`src/rtl/izh_ctrl_sequencer.sv`:
```
// Byte-stream configuration and run controller for the Izhikevich neuron core.
// Optional frame timeout: define IZH_FRAME_TIMEOUT_EN.
module izh_ctrl_sequencer #(
  parameter logic [7:0]  DIV_RESET      = 8'd0,
  parameter int unsigned CNT_WIDTH      = 8,
  parameter int unsigned TIMEOUT_CYCLES = 255
) (
  input  logic                 clk,
  input  logic                 reset,
  input  logic                 cfg_valid,
  input  logic [7:0]           cfg_data,
  output logic                 cfg_ready,
  input  logic [7:0]           stim_in,
  input  logic                 spike_in,
  output logic [7:0]           param_a,
  output logic [7:0]           param_b,
  output logic [7:0]           param_c,
  output logic [7:0]           param_d,
  output logic                 params_ready,
  output logic                 neuron_enable,
  output logic [7:0]           stimulus_out,
  output logic [CNT_WIDTH-1:0] spike_count,
  output logic                 running,
  output logic                 err
);

`ifdef IZH_FRAME_TIMEOUT_EN
  localparam bit TIMEOUT_EN = 1'b1;
`else
  localparam bit TIMEOUT_EN = 1'b0;
`endif
  localparam int unsigned IDLE_W = (TIMEOUT_CYCLES < 2) ? 1 : $clog2(TIMEOUT_CYCLES + 1);

  typedef enum logic [1:0] {IDLE, PAYLOAD, COMMIT} state_t;

  state_t            state;
  logic [2:0]        left;
  logic              is_div;
  logic              saved_ready;
  logic [31:0]       stage;
  logic [7:0]        divider;
  logic [7:0]        tick;
  logic [IDLE_W-1:0] idle_cnt;

  logic       xfer;
  logic [3:0] opcode;

  always_comb begin
    xfer   = cfg_valid & cfg_ready;
    opcode = cfg_data[7:4];
  end

  always_ff @(posedge clk) begin
    if (reset) begin
      state         <= IDLE;
      left          <= '0;
      is_div        <= 1'b0;
      saved_ready   <= 1'b0;
      stage         <= '0;
      divider       <= DIV_RESET;
      tick          <= '0;
      idle_cnt      <= '0;
      cfg_ready     <= 1'b1;
      param_a       <= '0;
      param_b       <= '0;
      param_c       <= '0;
      param_d       <= '0;
      params_ready  <= 1'b0;
      neuron_enable <= 1'b0;
      stimulus_out  <= '0;
      spike_count   <= '0;
      running       <= 1'b0;
      err           <= 1'b0;
    end else begin
      stimulus_out <= running ? stim_in : '0;

      if (xfer && state == IDLE && opcode == 4'h6)
        spike_count <= '0;
      else if (spike_in && running && spike_count != '1)
        spike_count <= spike_count + 1'b1;

      if (running && params_ready) begin
        if (tick == divider) begin
          neuron_enable <= 1'b1;
          tick          <= '0;
        end else begin
          neuron_enable <= 1'b0;
          tick          <= tick + 8'd1;
        end
      end else begin
        neuron_enable <= 1'b0;
      end

      // Command effects are applied after the tick update so RUN/HALT/SET_DIV clears win.
      case (state)
        IDLE: begin
          if (xfer) begin
            case (opcode)
              4'h1: begin
                state        <= PAYLOAD;
                left         <= 3'd4;
                is_div       <= 1'b0;
                idle_cnt     <= '0;
                saved_ready  <= params_ready;
                params_ready <= 1'b0;
              end
              4'h2: begin
                params_ready <= 1'b1;
                case (cfg_data[1:0])
                  2'd0: begin param_a <= 8'd2;  param_b <= 8'd20; param_c <= 8'd133; param_d <= 8'd8; end
                  2'd1: begin param_a <= 8'd2;  param_b <= 8'd20; param_c <= 8'd143; param_d <= 8'd4; end
                  2'd2: begin param_a <= 8'd2;  param_b <= 8'd20; param_c <= 8'd148; param_d <= 8'd2; end
                  default: begin param_a <= 8'd10; param_b <= 8'd20; param_c <= 8'd133; param_d <= 8'd2; end
                endcase
              end
              4'h3: begin
                state    <= PAYLOAD;
                left     <= 3'd1;
                is_div   <= 1'b1;
                idle_cnt <= '0;
              end
              4'h4: begin
                if (params_ready) begin
                  running <= 1'b1;
                  tick    <= '0;
                end else begin
                  err <= 1'b1;
                end
              end
              4'h5: begin
                running <= 1'b0;
                tick    <= '0;
              end
              4'h6: ;
              default: err <= 1'b1;
            endcase
          end
        end
        PAYLOAD: begin
          if (xfer) begin
            stage    <= {stage[23:0], cfg_data};
            left     <= left - 3'd1;
            idle_cnt <= '0;
            if (left == 3'd1) begin
              state     <= COMMIT;
              cfg_ready <= 1'b0;
            end
          end else if (TIMEOUT_EN) begin
            if (idle_cnt == IDLE_W'(TIMEOUT_CYCLES - 1)) begin
              state    <= IDLE;
              idle_cnt <= '0;
              err      <= 1'b1;
              if (!is_div) params_ready <= saved_ready;
            end else begin
              idle_cnt <= idle_cnt + 1'b1;
            end
          end
        end
        COMMIT: begin
          if (is_div) begin
            divider <= stage[7:0];
            tick    <= '0;
          end else begin
            param_a      <= stage[31:24];
            param_b      <= stage[23:16];
            param_c      <= stage[15:8];
            param_d      <= stage[7:0];
            params_ready <= 1'b1;
          end
          state     <= IDLE;
          cfg_ready <= 1'b1;
        end
        default: begin
          state     <= IDLE;
          cfg_ready <= 1'b1;
        end
      endcase
    end
  end

endmodule

```
`config.mk`:
```
export PLATFORM = ihp-sg13g2
export DESIGN_NAME = izh_ctrl_sequencer
export DESIGN_NICKNAME = d
export VERILOG_FILES = /design/src/rtl/izh_ctrl_sequencer.sv
export SDC_FILE = /design/constraint.sdc
export NUM_CORES = 1
export LEC_CHECK = 0
export ABC_AREA = 1
export BUFFER_PORTS_ARGS = -buffer_cell sg13g2_buf_2
export CORE_ASPECT_RATIO = 0.5
export CORE_MARGIN = 24
export CORE_UTILIZATION = 54
export DETAILED_ROUTE_END_ITERATION = 8
export PLACE_DENSITY = 0.76
export SYNTH_ARGS = -nofsm -noshare
export SYNTH_HDL_FRONTEND = slang
export SYNTH_SLANG_ARGS = --single-unit
```
`constraint.sdc`:
```
create_clock -name clk -period 1.5 [get_ports clk]
set_input_delay 0.225 -clock clk [delete_from_list [all_inputs] [get_ports clk]]
set_output_delay 0.225 -clock clk [all_outputs]
set_load 0.05 [all_outputs]
```
==> results of run 1 <==
## path summary, 6_finish.rpt
path | depth (start not counted) | end | from
setup / recovery | 10 | param_c[7] | state[1]
setup reg to reg | 10 | param_c[7] | state[1]
hold reg to reg | 2 | param_c[0] | param_c[0]
hold / removal | 2 | stimulus_out[2] | stim_in[2]
## final cells by class
class | instances | area (sq um)
Timing Repair Buffer | 115 | 1011
Sequential cell | 107 | 5242
Fill cell | 750 | 4690
Clock inverter | 5 | 27.22
Clock buffer | 17 | 749.3
Tie cell | 107 | 776.6
Inverter | 59 | 364.7
Multi-Input combinational cell | 326 | 3248
## layout by cell type, fill, tap and decap left out, drive strengths merged
master,Yosys,final
buf,27,132
dfrbpq,107,107
tiehi,1,107
a21oi,91,91
o21ai,66,66
inv,59,64
nor2,53,53
nor3,34,34
nand2,32,32
xnor2,14,14
nand3,13,13
nor2b,8,8
a22oi,5,5
nand2b,4,4
nand4,1,1
or3,1,1
or2,1,1
and3,1,1
nand3b,1,1
xor2,1,1
## critical path, cell delays in order, from the launching register on
cell and delay, ns:
sg13g2_dfrbpq_1 0.22, sg13g2_nor2_2 0.11, sg13g2_inv_2 0.06, sg13g2_nor2_2 0.08
sg13g2_inv_4 0.04, sg13g2_o21ai_1 0.07, sg13g2_nand2_2 0.24, sg13g2_buf_4 0.15
sg13g2_buf_2 0.11, sg13g2_nor3_2 0.09, sg13g2_nor2_2 0.06
## flip-flops by register name, summed over array words and instances (netlist names)
signal / count
stimulus_out: 8
is_div: 1
param_c: 8
running: 1
cfg_ready: 1
neuron_enable: 1
state: 2
spike_count: 8
tick: 8
param_a: 8
divider: 8
param_d: 8
param_b: 8
err: 1
params_ready: 1
stage: 32
left: 3
## cells by family after synthesis
logic type / synth area share
AO/OA/AOI/OAI: 0.1601
XOR/XNOR: 0.02349
buffers and inverters: 0.08338
AND/OR/NAND/NOR: 0.1668
flip-flops: 0.5655
other: 0.0007829
## power breakdown
group	switching [mW]	total, mW	internal, mW
Clock	0.813	2.42	1.61
Sequential	0.0281	3.97	3.94
Combinational	0.236	0.336	0.100
Total	1.08	6.73	5.65
## routing by layer
layer   GRT usage  up-vias  part of all wire
Metal1          -     2138                 -
Metal2     0.1665     1752              0.55
Metal3     0.1104       70              0.44
Metal4          0        0             0.017
Metal5          0        -                 0
## stage by stage
step           total power [mW]  worst slack [ns]  instances  hold slack, ns
6_report                  6.727            0.1614        736         0.07994
4_1_cts                   6.762            0.1733        736         0.06144
3_3_place_gp              4.333            0.1972        714          0.2845
2_1_floorplan             4.250            0.2747        626          0.2750
5_1_grt                   6.908           0.06076        736         0.06080
3_5_place_dp              4.339            0.1516        714          0.2872
==> results.yml, run 1 <==
drt:
  routed_wl_um: 16330
  drt.antenna.violating_nets: 0
  length_of_routed_metal4_wiring_um: 271
  wl_metal3_um: 7152
  viasPerCell: 5.380
  vias: 3960
  drt-metal2-wl_um: 8904
  drc: 0
  first_iter_violations: 206
  dr.pass1.iters: 4
  routedWlPerCell_um: 22.18
pwr:
  worst_ir_drop_vdd_mv: 8.065
  power_density_nw_per_um2: 589.1
  power_leakage_nw: 359.4
clock_network:
  postCtsHoldBufs: 0
  clock_buffer_count_from_cts: 17
  cts_setup_buffers: 0
  worst_setup_hold_path_clk_slew_ns: 0.03
  number_of_clock_sinks: 107
  clock_tree.htree_level_count: 4
  cts.repair.resized: 0
  clockBufferDepth: 2
  ctsRootBufferMaster: "sg13g2_buf_8"
  worstSkewPairLatency_ns: 0.30
  tritoncts: "done"
yosys:
  post_synth_num_cell_types: 32
  synthMostInstantiatedCell: "sg13g2_dfrbpq_1"
  syn_area_per_cell_sq_um: 17.83
  postSynthCellCount: 520
  ys_warn_count: 1
  postSynthRegisterBits: 107
  netlist_top_cells_count: "sg13g2_dfrbpq_1 (107), sg13g2_a21oi_1 (90), sg13g2_o21ai_1 (66)"
  post_synth_main_area_contributors: "sg13g2_dfrbpq_1 (57%), sg13g2_a21oi_1 (8.8%), sg13g2_o21ai_1 (6.5%), sg13g2_nor3_2 (4.9%), sg13g2_inv_1 (3.1%)"
  netlist_area_sq_um: 9270
  synth-main-ff-cell: "sg13g2_dfrbpq_1"
  ys_seq_area_frac: 0.5655
  synth.top_cell.area_share: 0.5655
  synth_largest_area_cell: "sg13g2_dfrbpq_1"
sta:
  min_period_over_period: 0.8924
  timing.final.setup_violations: 0
  max-slew-margin-rel: 0.8665
  skew_ns: 0.008188
  hold_viol: 0
  drv_slew: 0
  tns_ns: 0
  rsz_0062_raised_after_global_routing: "false"
  maxClockFrequency_mhz: 747.0
  post-route-min-period_ns: 1.339
  worstMarginPinSlew_ns: 0.3348
  drv_fanout: 1
placed_design:
  post-dp-hpwl_um: 13010
  numPortBuffers: 72
  detailed_place.area_sq_um: 10640
  place.gp.congestion: 0.5129
floorplan:
  start_util: 0.5755
  die-width_um: 233.3
  die_h_um: 140.6
  fp-row-count: 23
  taps: 0
  num_ports: 73
  fp.dieArea_sq_um: 32810
  fp.coreArea_sq_um: 16110
setup_path:
  worst_ep_arrival_time_ns: 1.52
  worst-path-max-fanout: 5
  setup.worst_path.start_class: "flop"
  worst-r2r-setup-slack_ns: 0.16
  worst_ep_required_time_ns: 1.68
  critical_path.endpoint_type: "flop"
  path_class: "flop to flop"
outcome:
  status: "complete, but fails checks"
  violations: "fanout limit"
finish:
  layout-drive-gt1-share: 0.2337
  antenna_cells: 0
  final_net_count: 753
  area_growth_syn_to_layout_pct: 23.17
  final_design_area_no_fill_sq_um: 11420
  core_util_final: 0.7088
global_route:
  maximum_number_of_pins_on_one_net_before_global_route_repair: 17
  global_route_wire_length_before_repair_um: 25840
  via_count_of_the_first_global_routing_pass: 4054
  gr-total-overflow: 0
  antenna_found_initial: 0
  grt_total_usage: 0.06762
flow_run:
  max_cap_violations: 0
hold_path:
  holdCritPathClass: "primary input to flop"
(Power assumes the default switching activity.)
==> inputs of run 2 (changes only) <==
--- a/config.mk
+++ b/config.mk
@@ -6,12 +6,13 @@
 export NUM_CORES = 1
 export LEC_CHECK = 0
 export ABC_AREA = 1
+export ABC_CLOCK_PERIOD_IN_PS = 1500
 export BUFFER_PORTS_ARGS = -buffer_cell sg13g2_buf_2
-export CORE_ASPECT_RATIO = 0.5
+export CORE_ASPECT_RATIO = 0.7
 export CORE_MARGIN = 24
-export CORE_UTILIZATION = 54
+export CORE_UTILIZATION = 25
 export DETAILED_ROUTE_END_ITERATION = 8
-export PLACE_DENSITY = 0.76
+export PLACE_DENSITY = 0.39
 export SYNTH_ARGS = -nofsm -noshare
 export SYNTH_HDL_FRONTEND = slang
 export SYNTH_SLANG_ARGS = --single-unit
==> results.yml, run 2 (synthesis results as in run 1) <==
drt:
  dr.pass1.iters: 4
  routedWlPerCell_um: 25.41
  drc: 0
  first_iter_violations: 88
  routed_wl_um: 19080
  drt.antenna.violating_nets: 0
  viasPerCell: 5.217
  vias: 3918
setup_path:
  worst_ep_required_time_ns: 1.67
  setup.worst_path.start_class: "flop"
  critPathMostFrequentCell: "sg13g2_nor2_2"
  rr_startpoint: "state[1]"
  worst-path-max-fanout: 8
  critical_path.endpoint_type: "flop"
  critPathLaunch: "state[1]"
  crit_chain: "nor2_2 -> inv_2 -> nor2_2 -> inv_4 -> o21ai_1 -> nand2_2 -> buf_8 -> inv_16 -> buf_1 -> nor2_2 -> nor3_2"
  critical-path-slowest-cell: "sg13g2_dfrbpq_1"
  worst_ep_arrival_time_ns: 1.50
  path_class: "flop to flop"
  timing.critical_path.slowest_cell_delay_ns: 0.22
sta:
  timing.final.setup_violations: 0
  min_period_over_period: 0.8883
  worstMarginPinSlew_ns: 0.2581
  skew_ns: 0.004276
  hold_viol: 0
  post-route-min-period_ns: 1.332
  drv_fanout: 1
  rsz_0062_raised_after_global_routing: "false"
  drv_slew: 0
  maxClockFrequency_mhz: 750.5
  max-slew-margin-rel: 0.8971
  tns_ns: 0
clock_network:
  clockBufferDepth: 2
  ctsRootBufferMaster: "sg13g2_buf_8"
  tritoncts: "done"
  clock_tree.htree_level_count: 4
  clock_buffer_count_from_cts: 17
  worstSkewPairLatency_ns: 0.30
  number_of_clock_sinks: 107
  worst_setup_hold_path_clk_slew_ns: 0.03
floorplan:
  num_ports: 73
  start_util: 0.2601
  fp.coreArea_sq_um: 35630
  die-width_um: 278.2
  taps: 0
  fp.dieArea_sq_um: 58160
  fp-row-count: 41
  die_h_um: 209.1
finish:
  area_growth_syn_to_layout_pct: 25.15
  register_area_sq_um: 5242
  mostFrequentLayoutCells: "sg13g2_dfrbpq_1 (107), sg13g2_tiehi (107), sg13g2_a21oi_1 (90)"
  total_area_of_multi_input_combinational_cells_sq_um: 3248
  most_flop_heavy_register: "stage"
  num-fill-cells: 2350
  layout-drive-gt1-share: 0.2370
  final_net_count: 768
  antenna_cells: 0
  largest_register_ffs: 32
pwr:
  worst_ir_drop_vdd_mv: 4.748
  power_density_nw_per_um2: 584.1
  power.total_mw: 6.776
  power_leakage_nw: 1556
hold_path:
  hold_path.startpoint: "stim_in[7]"
  holdCritPathClass: "primary input to flop"
global_route:
  grt_total_usage: 0.04461
  antenna_found_initial: 0
  gr-total-overflow: 0
  maximum_number_of_pins_on_one_net_before_global_route_repair: 17
  global_route_wire_length_before_repair_um: 29530
  via_count_of_the_first_global_routing_pass: 4306
flow_run:
  max_cap_violations: 0
placed_design:
  post-dp-hpwl_um: 15510
  numPortBuffers: 72
  place.gp.congestion: 0.4842
outcome:
  status: "complete, but fails checks"
  violations: "fanout limit"
## run 2: cell count changes in the layout (fill, tap and decap cells not counted)
| cell | change |
|---|---|
| sg13g2_buf_1 | +9 |
| sg13g2_buf_8 | +4 |
| sg13g2_buf_4 | +1 |
| sg13g2_buf_2 | +1 |
## run 2: final timing paths
kind	depth (start not counted)	to	slack [ns]
worst max-delay path	11	param_a[5]	0.17
worst min-delay path	2	stimulus_out[7]	0.07
worst max register to register	11	param_a[5]	0.17
worst min register to register	2	param_c[0]	0.30
## run 2: metal layers
| metal | track usage | vias up | routed length (um) |
|---|---|---|---|
| Metal4 | 0 | 0 | 16 |
| Metal1 | - | 2173 | - |
| Metal3 | 0.08508 | 12 | 9714 |
| Metal2 | 0.09371 | 1733 | 9351 |
| Metal5 | 0 | - | 0 |
## run 2: stage by stage
step	setup slack, ns	instances	hold WS, ns	util	area (sq um)
4_1_cts	0.06176	749	0.04775	0.3247	11570
3_5_place_dp	0.05564	727	0.2858	0.3029	10790
5_1_grt	0.02081	751	0.03755	0.3256	11600
6_report	0.1676	751	0.07298	0.3256	11600
2_1_floorplan	0.2747	626	0.2750	-	10040
3_3_place_gp	0.1241	727	0.2901	0.3029	10790
## run 2: area by class of cell
type / instances / area share
multi-input cells: 326 / 0.2799
clock buffers: 17 / 0.06459
repair buffers: 130 / 0.1029
tie cells: 107 / 0.06694
flip-flops and latches: 107 / 0.4518
clock inverters: 5 / 0.002346
inverters: 59 / 0.03144
## run 2: power breakdown
part / internal, mW / switching, mW
sequential: 3.94 / 0.0282
combinational: 0.108 / 0.242
clock: 1.61 / 0.847
total: 5.66 / 1.12
## run 2: timing repair
| action | CTS | global route |
|---|---|---|
| resized for setup | 0 | 0 |
| hold buffers | 0 | 0 |
| endpoints found under the setup margin | 0 | 12 |
| setup buffers | 0 | 2 |
## run 2: critical path: cells and delay by family, from the launching register on
| family | cells | cell delay [ns] |
|---|---|---|
| buffers and inverters | 5 | 0.44 |
| flip-flops | 1 | 0.22 |
| AO/OA/AOI/OAI | 1 | 0.06 |
| AND/OR/NAND/NOR | 5 | 0.46 |
==> inputs of run 3 (changes only) <==
--- a/config.mk
+++ b/config.mk
@@ -8,11 +8,11 @@
 export ABC_AREA = 1
 export ABC_CLOCK_PERIOD_IN_PS = 1500
 export BUFFER_PORTS_ARGS = -buffer_cell sg13g2_buf_2
-export CORE_ASPECT_RATIO = 0.7
 export CORE_MARGIN = 24
 export CORE_UTILIZATION = 25
 export DETAILED_ROUTE_END_ITERATION = 8
 export PLACE_DENSITY = 0.39
+export REMOVE_ABC_BUFFERS = 1
 export SYNTH_ARGS = -nofsm -noshare
 export SYNTH_HDL_FRONTEND = slang
 export SYNTH_SLANG_ARGS = --single-unit
==> results.yml, run 3 (synthesis results as in run 1) <==
sta:
  rsz_0062_raised_after_global_routing: "false"
  fin_ws_ns: 0.2064
  drv_fanout: 1
  maxClockFrequency_mhz: 773.1
  max-slew-margin-rel: 0.8688
  min_period_over_period: 0.8624
  hold_viol: 0
  drv_slew: 0
  post-route-min-period_ns: 1.294
  timing.final.setup_violations: 0
  skew_ns: 0.01502
  worstMarginPinSlew_ns: 0.3290
outcome:
  status: "complete, but fails checks"
  violations: "fanout limit"
setup_path:
  critical_path.endpoint_type: "flop"
  timing.critical_path.slowest_cell_delay_ns: 0.22
  critical-path-slowest-cell: "sg13g2_dfrbpq_1"
  crit_chain: "nor2_2 -> inv_2 -> nor2_2 -> inv_4 -> o21ai_1 -> nand2_2 -> buf_4 -> inv_16 -> buf_1 -> o21ai_1 -> a21oi_1"
  worst_ep_arrival_time_ns: 1.46
  reg2regPathDepth: 11
  critPathLaunch: "state[1]"
  setup.worst_path.start_class: "flop"
  worst-path-max-fanout: 8
  worst_ep_required_time_ns: 1.67
  r2r_end: "param_c[1]"
  worst-r2r-setup-slack_ns: 0.21
  path_class: "flop to flop"
  rr_startpoint: "state[1]"
pwr:
  power_density_nw_per_um2: 588.9
  worst_ir_drop_vdd_mv: 6.674
  power.total_mw: 6.769
  power_leakage_nw: 1598
clock_network:
  cts.repair.resized: 0
  clock_buffer_count_from_cts: 17
  worstSkewPairLatency_ns: 0.31
  cts_setup_buffers: 0
  clockBufferDepth: 2
  clock_tree.htree_level_count: 4
  number_of_clock_sinks: 107
  ctsRootBufferMaster: "sg13g2_buf_8"
  tritoncts: "done"
  worst_setup_hold_path_clk_slew_ns: 0.03
  postCtsHoldBufs: 0
placed_design:
  numPortBuffers: 72
  place_ws_ns: 0.1410
  place.gp.congestion: 0.5190
  post-dp-hpwl_um: 15020
  detailed_place.area_sq_um: 10720
floorplan:
  fp.coreArea_sq_um: 36380
  fp.dieArea_sq_um: 57870
  die-width_um: 240.6
  num_ports: 73
  start_util: 0.2548
  fp-row-count: 50
  taps: 0
  die_h_um: 240.6
drt:
  drc: 0
  routed_wl_um: 18730
  topRoutingLayerUsed: "Metal4"
  drt-metal2-wl_um: 10250
  length_of_routed_metal4_wiring_um: 112
  drt.antenna.violating_nets: 0
  first_iter_violations: 111
  wl_metal3_um: 8367
  routedWlPerCell_um: 25.14
  viasPerCell: 5.145
  vias: 3833
  dr.pass1.iters: 4
finish:
  antenna_cells: 0
  largest_register_ffs: 32
  register_area_sq_um: 5242
  num-fill-cells: 2445
  total_area_of_multi_input_combinational_cells_sq_um: 3248
  final_design_area_no_fill_sq_um: 11490
  final_net_count: 762
  area_growth_syn_to_layout_pct: 24.00
  layout-drive-gt1-share: 0.2322
  mostFrequentLayoutCells: "sg13g2_dfrbpq_1 (107), sg13g2_tiehi (107), sg13g2_a21oi_1 (90)"
  most_flop_heavy_register: "stage"
global_route:
  global_route_wire_length_before_repair_um: 29060
  gr-total-overflow: 0
  via_count_of_the_first_global_routing_pass: 4223
  antenna_found_initial: 0
  grt_total_usage: 0.04471
  maximum_number_of_pins_on_one_net_before_global_route_repair: 17
hold_path:
  min_delay_worst_endpoint: "stimulus_out[2]"
  hold_path.startpoint: "stim_in[2]"
  hold-path-cell-count: 2
  holdCritPathClass: "primary input to flop"
flow_run:
  max_cap_violations: 0
## run 3: layout make-up
class,instances,area share
clock inverters,5,0.002368
multi-input cells,326,0.2826
flip-flops and latches,107,0.4560
repair buffers,124,0.09455
inverters,59,0.03173
clock buffers,17,0.06519
tie cells,107,0.06756
## run 3: how the worst max path moves through the flow
stage / endpoint / slack (ns) / cells after the start
2_1_floorplan: stage[17] / -0.65 / 5
4_1_cts: param_c[1] / 0.17 / 11
5_1_grt: param_c[1] / 0.06 / 11
3_5_place_dp: param_c[1] / 0.14 / 11
6_report: param_c[1] / 0.21 / 11
3_3_place_gp: param_c[1] / 0.17 / 11
## run 3: power by group
group	switching, mW	internal (mW)
registers	0.0278	3.94
logic	0.239	0.103
clock network	0.847	1.61
## run 3: metal layers
| metal | vias to the layer above | GRT usage |
|---|---|---|
| Metal1 | 2152 | - |
| Metal2 | 1659 | 0.1089 |
| Metal3 | 22 | 0.07355 |
| Metal4 | 0 | 0 |
| Metal5 | - | 0 |
## run 3: per-stage QoR
stage                     utilization  hold WS, ns  cells  TNS (ns)
after floorplan                     -       0.2749    599    -12.29
after global placement         0.2946       0.2884    723         0
after detailed placement       0.2946       0.2873    723         0
after CTS                      0.3160      0.04632    745         0
after global routing           0.3160      0.04427    745         0
final                          0.3160      0.07341    745         0
## run 3: worst max-delay path: cells and delay by family, from the launching register on
kind | cells | cell delay (ns)
AOI/OAI and AO/OA | 3 | 0.23
buffers and inverters | 5 | 0.44
DFF | 1 | 0.22
and+or+nand+nor | 3 | 0.26
